--- src/rtl/spi_sensor_if.sv ---
// Bundle for the SPI pins and the sample-push side of the sensor responder.
// The master modport drives the pins and samples; the slave modport is the responder.
interface spi_sensor_if #(
  parameter int DATA_WIDTH = 16,
  parameter int FIFO_DEPTH = 8
);
  localparam int LW = $clog2(FIFO_DEPTH) + 1;

  logic                  sck;
  logic                  cs_n;
  logic                  mosi;
  logic                  miso;
  logic                  miso_oe;
  logic [DATA_WIDTH-1:0] sample_data;
  logic                  sample_valid;
  logic                  sample_ready;
  logic [LW-1:0]         fifo_level;
  logic                  xfer_done;
  logic                  overflow;
  logic                  underrun;

  modport master (
    output sck, cs_n, mosi, sample_data, sample_valid,
    input  miso, miso_oe, sample_ready, fifo_level, xfer_done, overflow, underrun
  );

  modport slave (
    input  sck, cs_n, mosi, sample_data, sample_valid,
    output miso, miso_oe, sample_ready, fifo_level, xfer_done, overflow, underrun
  );
endinterface

--- src/rtl/spi_sensor_responder.sv ---
// Mode-0 SPI slave that serves locally produced samples from a FIFO.
// SPI pins are oversampled in the clk domain; command effects commit only on a full frame.
module spi_sensor_responder #(
  parameter int DATA_WIDTH  = 16,
  parameter int FIFO_DEPTH  = 8,
  parameter int SYNC_STAGES = 2
) (
  input logic         clk,
  input logic         rst,
  spi_sensor_if.slave bus
);
  localparam int AW = $clog2(FIFO_DEPTH);
  localparam int LW = AW + 1;
  localparam int CW = $clog2(DATA_WIDTH);

  localparam logic [1:0] S_IDLE = 2'd0;
  localparam logic [1:0] S_CMD  = 2'd1;
  localparam logic [1:0] S_RESP = 2'd2;
  localparam logic [1:0] S_DONE = 2'd3;

  localparam logic [7:0] CMD_READ_SAMPLE = 8'h01;
  localparam logic [7:0] CMD_READ_STATUS = 8'h02;

  // Synchronizers, reset to the idle bus state (sck low, cs_n high)
  logic [SYNC_STAGES-1:0] sck_sync_q, cs_sync_q, mosi_sync_q;
  logic                   sck_prev_q;
  logic                   sck_s, cs_s, mosi_s, sck_rise, sck_fall;

  always_ff @(posedge clk or posedge rst) begin
    if (rst) begin
      sck_sync_q  <= '0;
      cs_sync_q   <= '1;
      mosi_sync_q <= '0;
      sck_prev_q  <= 1'b0;
    end else begin
      sck_sync_q  <= {sck_sync_q[SYNC_STAGES-2:0], bus.sck};
      cs_sync_q   <= {cs_sync_q[SYNC_STAGES-2:0], bus.cs_n};
      mosi_sync_q <= {mosi_sync_q[SYNC_STAGES-2:0], bus.mosi};
      sck_prev_q  <= sck_sync_q[SYNC_STAGES-1];
    end
  end

  assign sck_s    = sck_sync_q[SYNC_STAGES-1];
  assign cs_s     = cs_sync_q[SYNC_STAGES-1];
  assign mosi_s   = mosi_sync_q[SYNC_STAGES-1];
  assign sck_rise = sck_s & ~sck_prev_q;
  assign sck_fall = ~sck_s & sck_prev_q;

  // Sample FIFO
  logic [DATA_WIDTH-1:0] mem_q [FIFO_DEPTH];
  logic [AW-1:0]         wptr_q, rptr_q;
  logic [LW-1:0]         level_q, level_d;
  logic                  ready_q;
  logic                  push, pop;

  assign push    = bus.sample_valid & ready_q;
  assign level_d = level_q + LW'(push) - LW'(pop);

  always_ff @(posedge clk or posedge rst) begin
    if (rst) begin
      wptr_q  <= '0;
      rptr_q  <= '0;
      level_q <= '0;
      ready_q <= 1'b1;
    end else begin
      if (push) wptr_q <= wptr_q + 1'b1;
      if (pop)  rptr_q <= rptr_q + 1'b1;
      level_q <= level_d;
      ready_q <= (level_d != LW'(FIFO_DEPTH));
    end
  end

  always_ff @(posedge clk) begin
    if (push) mem_q[wptr_q] <= bus.sample_data;
  end

  // Frame FSM
  logic [1:0]            state_q, state_d;
  logic [CW-1:0]         cnt_q, cnt_d;
  logic [7:0]            cmd_q, cmd_d, cmd_next;
  logic [DATA_WIDTH-1:0] shift_q, shift_d, resp_w, status_w;
  logic                  had_q, had_d;
  logic                  done_q, done_d;
  logic                  ovf_q, ovf_d, unr_q, unr_d;
  logic                  unr_set, stat_clr;

  assign cmd_next = {cmd_q[6:0], mosi_s};

  // Status: overflow in the MSB, underrun below it, occupancy in the LSBs
  always_comb begin
    status_w                 = '0;
    status_w[LW-1:0]         = level_q;
    status_w[DATA_WIDTH-1]   = ovf_q;
    status_w[DATA_WIDTH-2]   = unr_q;
    case (cmd_next)
      CMD_READ_SAMPLE: resp_w = (level_q != '0) ? mem_q[rptr_q] : '0;
      CMD_READ_STATUS: resp_w = status_w;
      default:         resp_w = '1;
    endcase
  end

  always_comb begin
    state_d  = state_q;
    cnt_d    = cnt_q;
    cmd_d    = cmd_q;
    shift_d  = shift_q;
    had_d    = had_q;
    done_d   = 1'b0;
    pop      = 1'b0;
    unr_set  = 1'b0;
    stat_clr = 1'b0;
    if (cs_s) begin
      state_d = S_IDLE;
    end else begin
      case (state_q)
        S_IDLE: begin
          state_d = S_CMD;
          cnt_d   = '0;
        end
        S_CMD: begin
          if (sck_rise) begin
            cmd_d = cmd_next;
            if (cnt_q == CW'(7)) begin
              state_d = S_RESP;
              cnt_d   = '0;
              shift_d = resp_w;
              had_d   = (level_q != '0);
            end else begin
              cnt_d = cnt_q + 1'b1;
            end
          end
        end
        S_RESP: begin
          if (sck_rise) begin
            if (cnt_q == CW'(DATA_WIDTH - 1)) begin
              state_d = S_DONE;
              done_d  = 1'b1;
              if (cmd_q == CMD_READ_SAMPLE) begin
                pop     = had_q;
                unr_set = ~had_q;
              end else if (cmd_q == CMD_READ_STATUS) begin
                stat_clr = 1'b1;
              end
            end else begin
              cnt_d = cnt_q + 1'b1;
            end
          // The fall right after the load must keep the MSB on the wire
          end else if (sck_fall && cnt_q != '0) begin
            shift_d = {shift_q[DATA_WIDTH-2:0], 1'b0};
          end
        end
        default: ;
      endcase
    end
  end

  // A new event in the same cycle as a status-read clear wins
  always_comb begin
    ovf_d = ovf_q;
    unr_d = unr_q;
    if (stat_clr) begin
      ovf_d = 1'b0;
      unr_d = 1'b0;
    end
    if (bus.sample_valid && !ready_q) ovf_d = 1'b1;
    if (unr_set) unr_d = 1'b1;
  end

  always_ff @(posedge clk or posedge rst) begin
    if (rst) begin
      state_q <= S_IDLE;
      cnt_q   <= '0;
      cmd_q   <= '0;
      shift_q <= '0;
      had_q   <= 1'b0;
      done_q  <= 1'b0;
      ovf_q   <= 1'b0;
      unr_q   <= 1'b0;
    end else begin
      state_q <= state_d;
      cnt_q   <= cnt_d;
      cmd_q   <= cmd_d;
      shift_q <= shift_d;
      had_q   <= had_d;
      done_q  <= done_d;
      ovf_q   <= ovf_d;
      unr_q   <= unr_d;
    end
  end

  assign bus.miso_oe      = ~cs_s;
  assign bus.miso         = ~cs_s & (state_q == S_RESP || state_q == S_DONE) & shift_q[DATA_WIDTH-1];
  assign bus.sample_ready = ready_q;
  assign bus.fifo_level   = level_q;
  assign bus.xfer_done    = done_q;
  assign bus.overflow     = ovf_q;
  assign bus.underrun     = unr_q;
endmodule

--- src/flat_wrapper.sv ---
// flat-port wrapper written by rule: the top's interface ports become plain ports
module spi_sensor_responder_flat 
#(
  parameter int DATA_WIDTH  = 16,
  parameter int FIFO_DEPTH  = 8,
  parameter int SYNC_STAGES = 2
)
  (clk, rst, bus_sck, bus_cs_n, bus_mosi, bus_sample_data, bus_sample_valid, bus_miso, bus_miso_oe, bus_sample_ready, bus_fifo_level, bus_xfer_done, bus_overflow, bus_underrun);
  spi_sensor_if #(.DATA_WIDTH(DATA_WIDTH), .FIFO_DEPTH(FIFO_DEPTH)) bus_i ();
  input logic clk;
  input logic rst;
  input wire logic [$bits(bus_i.sck)-1:0] bus_sck;
  input wire logic [$bits(bus_i.cs_n)-1:0] bus_cs_n;
  input wire logic [$bits(bus_i.mosi)-1:0] bus_mosi;
  input wire logic [$bits(bus_i.sample_data)-1:0] bus_sample_data;
  input wire logic [$bits(bus_i.sample_valid)-1:0] bus_sample_valid;
  output wire logic [$bits(bus_i.miso)-1:0] bus_miso;
  output wire logic [$bits(bus_i.miso_oe)-1:0] bus_miso_oe;
  output wire logic [$bits(bus_i.sample_ready)-1:0] bus_sample_ready;
  output wire logic [$bits(bus_i.fifo_level)-1:0] bus_fifo_level;
  output wire logic [$bits(bus_i.xfer_done)-1:0] bus_xfer_done;
  output wire logic [$bits(bus_i.overflow)-1:0] bus_overflow;
  output wire logic [$bits(bus_i.underrun)-1:0] bus_underrun;
  assign bus_i.sck = bus_sck;
  assign bus_i.cs_n = bus_cs_n;
  assign bus_i.mosi = bus_mosi;
  assign bus_i.sample_data = bus_sample_data;
  assign bus_i.sample_valid = bus_sample_valid;
  assign bus_miso = bus_i.miso;
  assign bus_miso_oe = bus_i.miso_oe;
  assign bus_sample_ready = bus_i.sample_ready;
  assign bus_fifo_level = bus_i.fifo_level;
  assign bus_xfer_done = bus_i.xfer_done;
  assign bus_overflow = bus_i.overflow;
  assign bus_underrun = bus_i.underrun;
  spi_sensor_responder #(.DATA_WIDTH(DATA_WIDTH), .FIFO_DEPTH(FIFO_DEPTH), .SYNC_STAGES(SYNC_STAGES)) u_core (.clk(clk), .rst(rst), .bus(bus_i));
endmodule
--- config.mk ---
export PLATFORM = asap7
export DESIGN_NAME = spi_sensor_responder_flat
export DESIGN_NICKNAME = d
export VERILOG_FILES = /design/src/rtl/spi_sensor_if.sv /design/src/rtl/spi_sensor_responder.sv /design/src/flat_wrapper.sv
export SDC_FILE = /design/constraint.sdc
export NUM_CORES = 1
export LEC_CHECK = 0
export BUFFER_PORTS_ARGS = -buffer_cell BUFx2_ASAP7_75t_R
export CAP_MARGIN = 25
export CORE_MARGIN = 3
export CORE_UTILIZATION = 41
export CORNER = BC
export DETAILED_ROUTE_END_ITERATION = 12
export PLACE_DENSITY = 0.61
export SLEW_MARGIN = 10
export SYNTH_ARGS = -nofsm -noshare
export SYNTH_HDL_FRONTEND = slang
export SYNTH_SLANG_ARGS = --single-unit
--- constraint.sdc ---
# times in ps, capacitances in fF
create_clock -name clk -period 290 [get_ports clk]
set_input_delay 14.5 -clock clk [delete_from_list [all_inputs] [get_ports clk]]
set_output_delay 14.5 -clock clk [all_outputs]
set_load 2 [all_outputs]
# Yosys cells after proc, flatten, opt, wreduce, memory -nomap -nowiden
# Memories as Yosys holds them, arrays and structs flattened.
# Index checks and enable logic that the tools add are counted.
# word_totals
ff_bits	52
ram_bits	128
input_bits	22
wordCells	111
memories	1
# memory_table
name	words	word_bits	rd	rd_clocked_by_memory_dff	write_ports	line_no	rtl
u_core.mem_q	8	16	1	0	1	spi_sensor_responder.sv:50	logic [DATA_WIDTH-1:0] mem_q [FIFO_DEPTH];
# classes
addsub	5
eq_ne	20
muxes	43
bitwise	9
reduce_logical	17
# op_table
operator	n
$mux 16	5
$pmux 16 s2	2
$mux 1	25
$eq 8x1->1 const B	2
$eq 8x2->1 const B	2
$mux 4	4
$ne 3x1->1 const B	4
$pmux 4 s3	1
$reduce_bool 4->1	3
$mux 2	5
$reduce_and 5->1	2
$ne 2x1->1 const B	4
$add 3x1->3 const B	2
$pmux 2 s3	1
$reduce_and 6->1	1
$reduce_bool 2->1	3
$and 1x1->1	5
$add 4x1->4	1
$add 4x1->4 const B	1
$eq 2x2->1 const B	2
$eq 4x3->1 const B	1
$eq 4x4->1 const B	1
$ne 2x2->1 const B	2
$ne 4x4->1 const B	1
10 further kinds	14

# Longest topological paths before layout
# Gate-level depths: netlist of run 1.
# depth
depth_word	9
depth_mapped	10
mapped_depth_nobuf	9

# Least setup slack after synthesis of run 1
# OpenSTA, ideal clock, no wires.
# synth_path
path_type	reg-to-reg
startpoint	register u_core.cmd_q[0]
endpoint	register u_core.ready_q, in the netlist u_core.bus.sample_ready
setup_time_ps	6.1
arrival_time_ps	275.2
slack_ps	8.7
stages_incl_launch_ff	10
period_less_slack_ps	281.3
cell_sequence	DFFASRHQNx1 > INVx1 > AND5x1 > AND5x2 > XNOR2x2 > NAND2x1 > FAx1 > XNOR2x2 > XNOR2x2 > OR4x1
# synth_via
elab_chain_cells	8
# synth_lines
element	line_no	rtl
from (decl)	spi_sensor_responder.sv:80	logic [7:0] cmd_q, cmd_d, cmd_next;
from (signal assigned)	spi_sensor_responder.sv:182	cmd_q <= cmd_d;
$eq 8x1->1	spi_sensor_responder.sv:138	if (cmd_q == CMD_READ_SAMPLE) begin
$mux 1	spi_sensor_responder.sv:138	
$mux 1	spi_sensor_responder.sv:135	if (cnt_q == CW'(DATA_WIDTH - 1)) begin
$mux 1	spi_sensor_responder.sv:134	if (sck_rise) begin
$mux 1	spi_sensor_responder.sv:115	case (state_q)
$mux 1	spi_sensor_responder.sv:112	if (cs_s) begin
$sub 4x1->4	spi_sensor_responder.sv:57	assign level_d = level_q + LW'(push) - LW'(pop);
net u_core.level_d[2]	spi_sensor_responder.sv:52	logic [LW-1:0] level_q, level_d;
$ne 4x4->1	spi_sensor_responder.sv:69	ready_q <= (level_d != LW'(FIFO_DEPTH));
to (signal assigned)	spi_sensor_responder.sv:69	
to (decl)	spi_sensor_responder.sv:53	logic ready_q;
# The timed path passes the listed nets, and every way through them passes these cells.
# A chain may end at the register's enable or synchronous reset.

# Final worst setup path of run 1
# layout_path
startpoint	register u_core.cmd_q[4]
endpoint	register u_core.ready_q, in the netlist u_core.bus.sample_ready
# Same word-level chain as after synthesis.

==> results of run 1 <==
power by group:
part	internal [mW]	total [mW]	switching, mW
Clock	0.487	0.860	0.373
Combinational	0.841	1.41	0.573
Sequential	1.54	1.85	0.307
Total	2.87	4.12	1.25
cell type report:
type / count / share of cell area (%)
repair buffers: 147 / 8.00
inverters: 102 / 3.11
clock inverters: 8 / 0.648
tie cells: 52 / 1.58
well taps: 126 / 2.55
multi-input cells: 600 / 41.1
flip-flops and latches: 180 / 39.6
clock buffers: 24 / 3.40
flip-flops by register name, summed over array words and instances, names as in the netlist:
register,count
u_core.mem_q,128
u_core.bus.fifo_level,4
u_core.shift_q,16
u_core.rptr_q,3
u_core.sck_prev_q,1
u_core.wptr_q,3
u_core.mosi_sync_q,2
u_core.state_q,2
u_core.had_q,1
u_core.bus.overflow,1
u_core.cnt_q,4
u_core.bus.sample_ready,1
u_core.bus.xfer_done,1
u_core.bus.underrun,1
u_core.sck_sync_q,2
u_core.cs_sync_q,2
u_core.cmd_q,8
worst max-delay path by stage:
stage,endpoint,depth (start not counted),slack (ps),startpoint
after floorplan,u_core.bus.sample_ready,9,9,u_core.cmd_q[0]
after global placement,u_core.bus.sample_ready,9,16,u_core.cmd_q[4]
after detailed placement,u_core.bus.sample_ready,9,13,u_core.cmd_q[4]
after CTS,u_core.bus.sample_ready,9,9,u_core.cmd_q[4]
after global routing,u_core.bus.sample_ready,9,1,u_core.cmd_q[4]
final,u_core.bus.sample_ready,9,9,u_core.cmd_q[4]
layer usage:
layer / part of all wire (%) / up-vias
M1: - / 3394
M6: 0 / 0
M4: 5.4 / 34
M7: 0 / -
M2: 43 / 4688
M5: 2.0 / 0
M3: 49 / 258
what timing repair did:
item | 4_1_cts | 5_1_grt
endpoints found under the setup margin | 0 | 3
gates resized for setup | 0 | 3
hold buffers | 85 | 0
setup buffers | 0 | 0
hold endpoints to repair | 153 | 0
stage by stage:
step                      area, sq um  hold slack, ps
after floorplan                   127            4.53
after global placement            132            15.7
after detailed placement          132            15.7
after CTS                         144            3.12
after global routing              144            3.10
final                             144            3.71
critical path, cell delays in order (launching register included):
cell	delay (ps)
DFFASRHQNx1	48
AND4x1	28
AND5x1	32
AND5x2	32
XNOR2x2	30
NAND2x1	12
FAx1	16
XNOR2x2	24
XNOR2x2	25
OR4x1	26
cell families (layout without fill, tap and decap cells):
logic type      after synthesis  in the layout  synth area share [%]
compound gates              236            236                  20.0
xor+xnor                     13             13                  1.69
fa+ha+maj                     1              1                 0.163
buf+inv                     165            281                  7.35
flops                       180            180                  45.6
other cells                   1             52                0.0349
simple gates                350            350                  25.2
Yosys cell counts (all sizes together):
master | instances | area [sq um]
NAND2 | 145 | 12.7
DFFHQN | 128 | 37.3
INV | 102 | 4.48
NOR2 | 82 | 7.17
OA21 | 74 | 7.55
OA211 | 71 | 8.28
AO21 | 69 | 6.04
BUF | 63 | 4.72
DFFASRHQN | 52 | 19.7
OR3 | 44 | 3.85
AND3 | 37 | 3.24
AND2 | 12 | 1.05
XNOR2 | 11 | 1.79
AND4 | 10 | 1.02
AOI211 | 10 | 1.75
AOI21 | 6 | 0.700
OR4 | 6 | 0.612
AND5 | 4 | 0.642
NAND3 | 3 | 0.481
OR2 | 3 | 0.262
OR5 | 3 | 0.350
OAI21 | 2 | 0.233
XOR2 | 2 | 0.321
AO22 | 1 | 0.131
AO32 | 1 | 0.117
AOI22 | 1 | 0.146
FA | 1 | 0.204
NOR3 | 1 | 0.160
OAI22 | 1 | 0.146
TIEHI | 1 | 0.0437
==> run metrics, run 1 <==
outcome complete, no violations; M4 wire len 133 um; Finished Layout Cells 1239; largest net degree at the start of global routing 125; r2r setup slk 9 ps; register area 57.0 sq um; synthesized cell area 125 sq um; Site Rows 63; DPL Wire Length 1540 um; Cells after Synth 946; H-tree lvl count 4; sequential element share of the synthesized area 45.6%; root buffer cell BUFx4; Worst IR Drop VDD 0.00866 V; Pwr Total 4.12 mW; TritonCTS clock tree built; reg2reg end u_core.bus.sample_ready; Antenna Nets Post-Route 0; Final Cycle Share 96.9%; ant diodes 0; number of synthesized register bits 180; WL/cell 1.97 um; multi-input logic area 59.1 sq um; setup TNS 0 ps; relative max-transition margin 60.9%; dpl cells 1122; Worst Skew 4.29 ps; # clock sinks 180; Die ar. 551 sq um; die extent in y 23.5 um; gpl congestion 0.519; Fmax 3.56 GHz; total core area 297 sq um; # DRC 0; vias in the first global route 7505; Routed WL 2450 um; CTS buffer count 17; share of layout cells above drive strength 1 31.9%; Synth cell types 35; Crit Path Category reg -> reg; most used routing layer M2; Clock Tree Buf Depth 2; clock latency on the worst-skew pair 64 ps; DR pass1 iterations 3; pre-CTS setup slack 13.1 ps; M3 Usage GRT 10.5%; CP Launch Type register; leakage power 83.1 nW; HP Class in -> async; setup ws final 9.00 ps; Layout Nets 1123; M2 wire length 1060 um; global-route usage over all layers 5.30%; commonest cells after routing, fill and taps aside 142 x NAND2x1, 128 x DFFHQNx1, 117 x BUFx2; fill cell count 1569; M4 usage 1.34%; Worst-Margin Slew 125 ps; WL M3 1200 um; Reg clk slew, reported paths 14 ps; Syn-to-layout area delta 14.9%; Avg Cell Area, Syn 0.132 sq um; Final Core Density 48.5%; Boundary Pins 32; WP data arrival 338 ps; max-slew violation count 0; global-route wire length before repair 3840 um; reg2reg start u_core.cmd_q[4]; grt total ovfl 0; max_cap viols 0; crit-path max FO 3; vias per cell 6.76; RSZ-0062 raised after global routing yes; Syn. warnings 1; Setup violations, final 0; vias 8374; die width 23.5 um; crit end category register; min Tclk post-route 281 ps; most common cell after layout, fill and taps aside NAND2x1; GRT M2 Usage 12.6%; # port buffers 31; Final Hold Viols 0; FF-to-FF path depth 9; Initial Util 42.2%; drt first-iter violations 155; PD cells 28700 nW/um^2; Worst Path Required 347 ps
(Power assumes the default switching activity.)
==> run 2: changes to the inputs <==
--- a/config.mk
+++ b/config.mk
@@ -11,7 +11,7 @@
 export CORE_UTILIZATION = 41
 export CORNER = BC
 export DETAILED_ROUTE_END_ITERATION = 12
-export PLACE_DENSITY = 0.61
+export PLACE_DENSITY = 0.59
 export SLEW_MARGIN = 10
 export SYNTH_ARGS = -nofsm -noshare
 export SYNTH_HDL_FRONTEND = slang
==> constraint.sdc (replaced) <==
# times in ps, capacitances in fF
create_clock -name clk -period 330 [get_ports clk]
set_input_delay 16.5 -clock clk [delete_from_list [all_inputs] [get_ports clk]]
set_output_delay 16.5 -clock clk [all_outputs]
set_load 2 [all_outputs]
==> run 2 against run 1 <==
Effect of this change:
- register-to-register slack improved by 26 ps
- via count rose by 0.81%
- total power fell by 13%
- highest routed layer unchanged
==> run metrics, run 2 (same netlist as run 1, synthesis figures left out) <==
Crit Path Category reg -> reg; CP Launch Type register; commonest cells after routing, fill and taps aside 145 x NAND2x1, 128 x DFFHQNx1, 115 x BUFx2; drt first-iter violations 189; register share of total power 45.3%; HP Class in -> async; area of placed instances 131 sq um; Regs by FF count u_core.mem_q (128), u_core.shift_q (16), u_core.cmd_q (8); CTS Hold Bufs 84; Routed WL 2480 um; Final Hold Viols 0; Most flops, register u_core.mem_q; gpl congestion 0.535; crit end category register; r2r setup slk 35 ps; Site Rows 63; Final Cycle Share 89.4%; Antenna Nets Post-Route 0; setup ws final 34.9 ps; pre-CTS setup slack 40.5 ps; Hold Slack 0.945 ps; DR pass1 iterations 3; clock network fraction of design power 20.8%; WL/cell 2.01 um; max-slew violation count 0; WP data arrival 353 ps; max reg flops 128; ant diodes 0; min Tclk post-route 295 ps; TritonCTS clock tree built; Gate power share 34.0%; Worst Skew 4.89 ps; share of layout cells above drive strength 1 31.1%; vias 8442; FF-to-FF path depth 9; root buffer cell BUFx4; # clock sinks 180; vias per cell 6.86; DPL Wire Length 1570 um; setup TNS 0 ps; Die ar. 551 sq um; clock latency on the worst-skew pair 66 ps; die width 23.5 um; switch share 31.8%; # DRC 0; Worst-Margin Slew 158 ps; Fmax 3.39 GHz; leakage power 82.1 nW; global-route wire length before repair 3850 um; outcome complete, no violations; CTS buffer count 17; post-CTS resize count 0; P_sw 1.14 mW; vias in the first global route 7445; Final Core Density 48.4%; die extent in y 23.5 um; Syn-to-layout area delta 14.7%; crit-path max FO 5; Clock Tree Buf Depth 2; PD cells 25100 nW/um^2; RSZ-0062 raised after global routing no; reg2reg start u_core.cmd_q[6]; Initial Util 42.2%; Layout Nets 1114; Worst IR Drop VDD 0.00759 V; total core area 297 sq um; Final Cell Area 144 sq um; largest net degree at the start of global routing 40; max_cap viols 0; Power Internal 2.46 mW; Boundary Pins 32; global-route usage over all layers 5.37%; Reg clk slew, reported paths 15 ps; reg2reg end u_core.bus.sample_ready; relative max-transition margin 50.6%; H-tree lvl count 4; postcts setup bufs 0; Setup violations, final 0; grt total ovfl 0; fill cell count 1592; # port buffers 31; Worst Path Required 388 ps; most common cell after layout, fill and taps aside NAND2x1
run 2: cell count changes in the layout (fill, tap and decap cells not counted), sizes merged:
| cell | previous run | this run |
|---|---|---|
| BUF | 171 | 157 |
| INV | 109 | 110 |
| CKINVDC | 1 | 5 |
run 2: layout make-up:
class | instances | area (sq um) | area share, %
Sequential cell | 180 | 57.0 | 39.7
Inverter | 102 | 4.48 | 3.12
Timing Repair Buffer | 138 | 10.7 | 7.48
Clock inverter | 13 | 2.54 | 1.77
Tap cell | 126 | 3.67 | 2.56
Multi-Input combinational cell | 600 | 58.9 | 41.0
Clock buffer | 19 | 3.92 | 2.73
Tie cell | 52 | 2.27 | 1.58
run 2: stage by stage:
stage / power, mW / cells
3_3_place_gp: 2.80 / 1114
3_5_place_dp: 2.81 / 1114
5_1_grt: 3.72 / 1230
6_report: 3.60 / 1230
4_1_cts: 3.61 / 1230
2_1_floorplan: 2.69 / 997
run 2: critical path: stages (launching register included):
cell and delay (ps):
DFFASRHQNx1 48, AND4x1 34, AND5x1 33, AND5x2 36
XNOR2x2 31, NAND2x1 12, FAx1 16, XNOR2x2 24
XNOR2x2 25, OR4x1 26
run 2: worst max-delay path by stage:
stage          depth (start not counted)       startpoint  slack (ps)                 endpoint
6_report                               9  u_core.cmd_q[6]          35  u_core.bus.sample_ready
5_1_grt                                9  u_core.cmd_q[6]          27  u_core.bus.sample_ready
4_1_cts                                9  u_core.cmd_q[6]          35  u_core.bus.sample_ready
3_5_place_dp                           9  u_core.cmd_q[6]          40  u_core.bus.sample_ready
3_3_place_gp                           9  u_core.cmd_q[5]          41  u_core.bus.sample_ready
2_1_floorplan                          9  u_core.cmd_q[0]          49  u_core.bus.sample_ready
run 2: routing by layer:
layer / vias up / wire [um] / part of all wire (%) / track usage (%)
M7: - / 0 / 0 / 0
M6: 0 / 0 / 0 / 0
M2: 4734 / 1090 / 44 / 12.7
M1: 3375 / - / - / -
M3: 292 / 1190 / 48 / 10.5
M4: 41 / 151 / 6.1 / 1.45
M5: 0 / 55 / 2.2 / 1.38
run 2: power by group through the flow:
stage / clock (mW) / combinational [mW] / sequential (mW)
2_1_floorplan: 0 / 1.06 / 1.63
3_3_place_gp: 0 / 1.15 / 1.66
3_5_place_dp: 0 / 1.15 / 1.66
4_1_cts: 0.757 / 1.23 / 1.63
5_1_grt: 0.783 / 1.29 / 1.65
6_report: 0.747 / 1.22 / 1.63
==> run 3: changes to the inputs <==
--- a/config.mk
+++ b/config.mk
@@ -6,12 +6,12 @@
 export NUM_CORES = 1
 export LEC_CHECK = 0
 export BUFFER_PORTS_ARGS = -buffer_cell BUFx2_ASAP7_75t_R
-export CAP_MARGIN = 25
 export CORE_MARGIN = 3
 export CORE_UTILIZATION = 41
 export CORNER = BC
 export DETAILED_ROUTE_END_ITERATION = 12
 export PLACE_DENSITY = 0.59
+export RECOVER_POWER = 50
 export SLEW_MARGIN = 10
 export SYNTH_ARGS = -nofsm -noshare
 export SYNTH_HDL_FRONTEND = slang
==> run 3 against run 2 <==
Effect of this change:
- combinational power about the same
- worst setup slack worse by 6.4 ps
- hold slack got worse by 0.097 ps
- global-route usage unchanged
- design area decreased by 0.18%
- first-iteration DRC count is 16% higher
==> run metrics, run 3 (same netlist as run 1, synthesis figures left out) <==
Worst Path Required 388 ps; FF-to-FF path depth 9; Setup violations, final 0; die width 23.5 um; grt total ovfl 0; Worst-Margin Slew 154 ps; Clock Tree Buf Depth 2; PD cells 25100 nW/um^2; vias in the first global route 7445; Final Core Density 48.3%; crit end category register; crit-path max FO 5; critical path buffer and inverter count 0; share of layout cells above drive strength 1 31.0%; outcome complete, no violations; # clock sinks 180; gpl congestion 0.535; postcts setup bufs 0; WP data arrival 359 ps; Fmax 3.32 GHz; Boundary Pins 32; post-CTS resize count 0; CTS buffer count 17; M4 wire len 146 um; Crit. Startpoint u_core.cmd_q[6]; clock latency on the worst-skew pair 66 ps; TritonCTS clock tree built; total stage count of the critical path 9; global-route wire length before repair 3850 um; leakage power 81.8 nW; reg2reg start u_core.cmd_q[6]; max reg flops 128; Routed WL 2470 um; Regs by FF count u_core.mem_q (128), u_core.shift_q (16), u_core.cmd_q (8); most common cell after layout, fill and taps aside NAND2x1; r2r setup slk 28 ps; Crit path largest cell delay 48 ps; CP Launch Type register; root buffer cell BUFx4; Worst Skew 4.93 ps; M2 wire length 1090 um; WL M3 1180 um; Final Cycle Share 91.4%; Crit Path Category reg -> reg; vias per cell 6.85; total core area 297 sq um; Most flops, register u_core.mem_q; Worst IR Drop VDD 0.00759 V; Initial Util 42.2%; vias 8428; slowest stage cell, crit path DFFASRHQNx1; global-route usage over all layers 5.37%; DPL Wire Length 1570 um; die extent in y 23.5 um; RSZ-0062 raised after global routing no; Hold Slack 0.848 ps; critical path capture point u_core.bus.sample_ready; relative max-transition margin 51.9%; reg2reg end u_core.bus.sample_ready; H-tree lvl count 4; max_cap viols 0; commonest cells after routing, fill and taps aside 145 x NAND2x1, 128 x DFFHQNx1, 121 x BUFx2; max-slew violation count 0; WL/cell 2.01 um; DR pass1 iterations 3; Site Rows 63; # port buffers 31; drt first-iter violations 220; setup TNS 0 ps; # DRC 0; Reg clk slew, reported paths 15 ps; Die ar. 551 sq um; min Tclk post-route 302 ps; largest net degree at the start of global routing 40; Antenna Nets Post-Route 0; HP Class in -> async; CP Cell Sequence AND4x1 > AND5x1 > AND5x1 > XNOR2x2 > NAND2x1 > FAx1 > XNOR2x2 > XNOR2x2 > OR4x1; Syn-to-layout area delta 14.5%; CP dominant cell by count XNOR2x2; ant diodes 0; cell family with most CP delay simple AND/OR/NAND/NOR gates; max layer used M5; Layout Nets 1114; Final Hold Viols 0
==> run 3: cell types whose count changed in the layout (fill, tap and decap cells not counted) <==
cell / delta
AND5x1: +1
AND5x2: -1
BUFx2: +6
BUFx3: -6
==> run 3: worst min-delay path by stage <==
stage / start / to / slack [ps] / cells past startpoint
finish: rst / u_core.cmd_q[6] / 0.8 / 3
detailed placement: bus_mosi / u_core.mosi_sync_q[0] / 18 / 1
floorplan: bus_cs_n / u_core.cs_sync_q[0] / 7 / 0
global placement: bus_mosi / u_core.mosi_sync_q[0] / 18 / 1
CTS: rst / u_core.cmd_q[6] / 2 / 3
global route: rst / u_core.cmd_q[6] / 0.2 / 3
==> run 3: stage by stage <==
step | worst slack [ps] | power [mW] | instance area, sq um | instances
2_1_floorplan | 48.7 | 2.69 | 127 | 997
3_3_place_gp | 40.5 | 2.80 | 131 | 1114
3_5_place_dp | 40.5 | 2.81 | 131 | 1114
4_1_cts | 35.2 | 3.61 | 144 | 1230
5_1_grt | 19.8 | 3.72 | 143 | 1230
6_report | 28.5 | 3.60 | 143 | 1230
==> run 3: cell type report <==
class	instances	area, sq um
timing repair buffer	138	10.7
tap	126	3.67
inverter	102	4.48
tie	52	2.27
multi-input combinational	600	58.8
sequential	180	57.0
clock buffer	19	3.92
fill	1596	153
clock inverter	13	2.54
==> run 3: per-layer routing <==
metal	global-route usage, %	up-vias
M7	0	-
M5	1.38	0
M1	-	3375
M3	10.5	294
M2	12.7	4718
M6	0	0
M4	1.45	41
==> run 3: timing repair <==
action | 4_1_cts | 5_1_grt
hold buffers | 84 | 0
hold endpoints to repair | 155 | 0
endpoints found under the setup margin | 0 | 0
==> run 3: report_power, final <==
| group | leakage [nW] | switching [mW] | internal (mW) | total (mW) |
|---|---|---|---|---|
| clock network | 5.11 | 0.374 | 0.373 | 0.747 |
| registers | 24.7 | 0.274 | 1.35 | 1.63 |
| logic | 52.0 | 0.494 | 0.727 | 1.22 |
| total | 81.8 | 1.14 | 2.46 | 3.60 |
==> run 3: worst register-to-register path, delay by kind of cell, from the launching register on <==
| kind | cells | stage delay, ps |
|---|---|---|
| flops | 1 | 48 |
| fa+ha+maj | 1 | 16 |
| simple gates | 5 | 147 |
| xor+xnor | 3 | 84 |
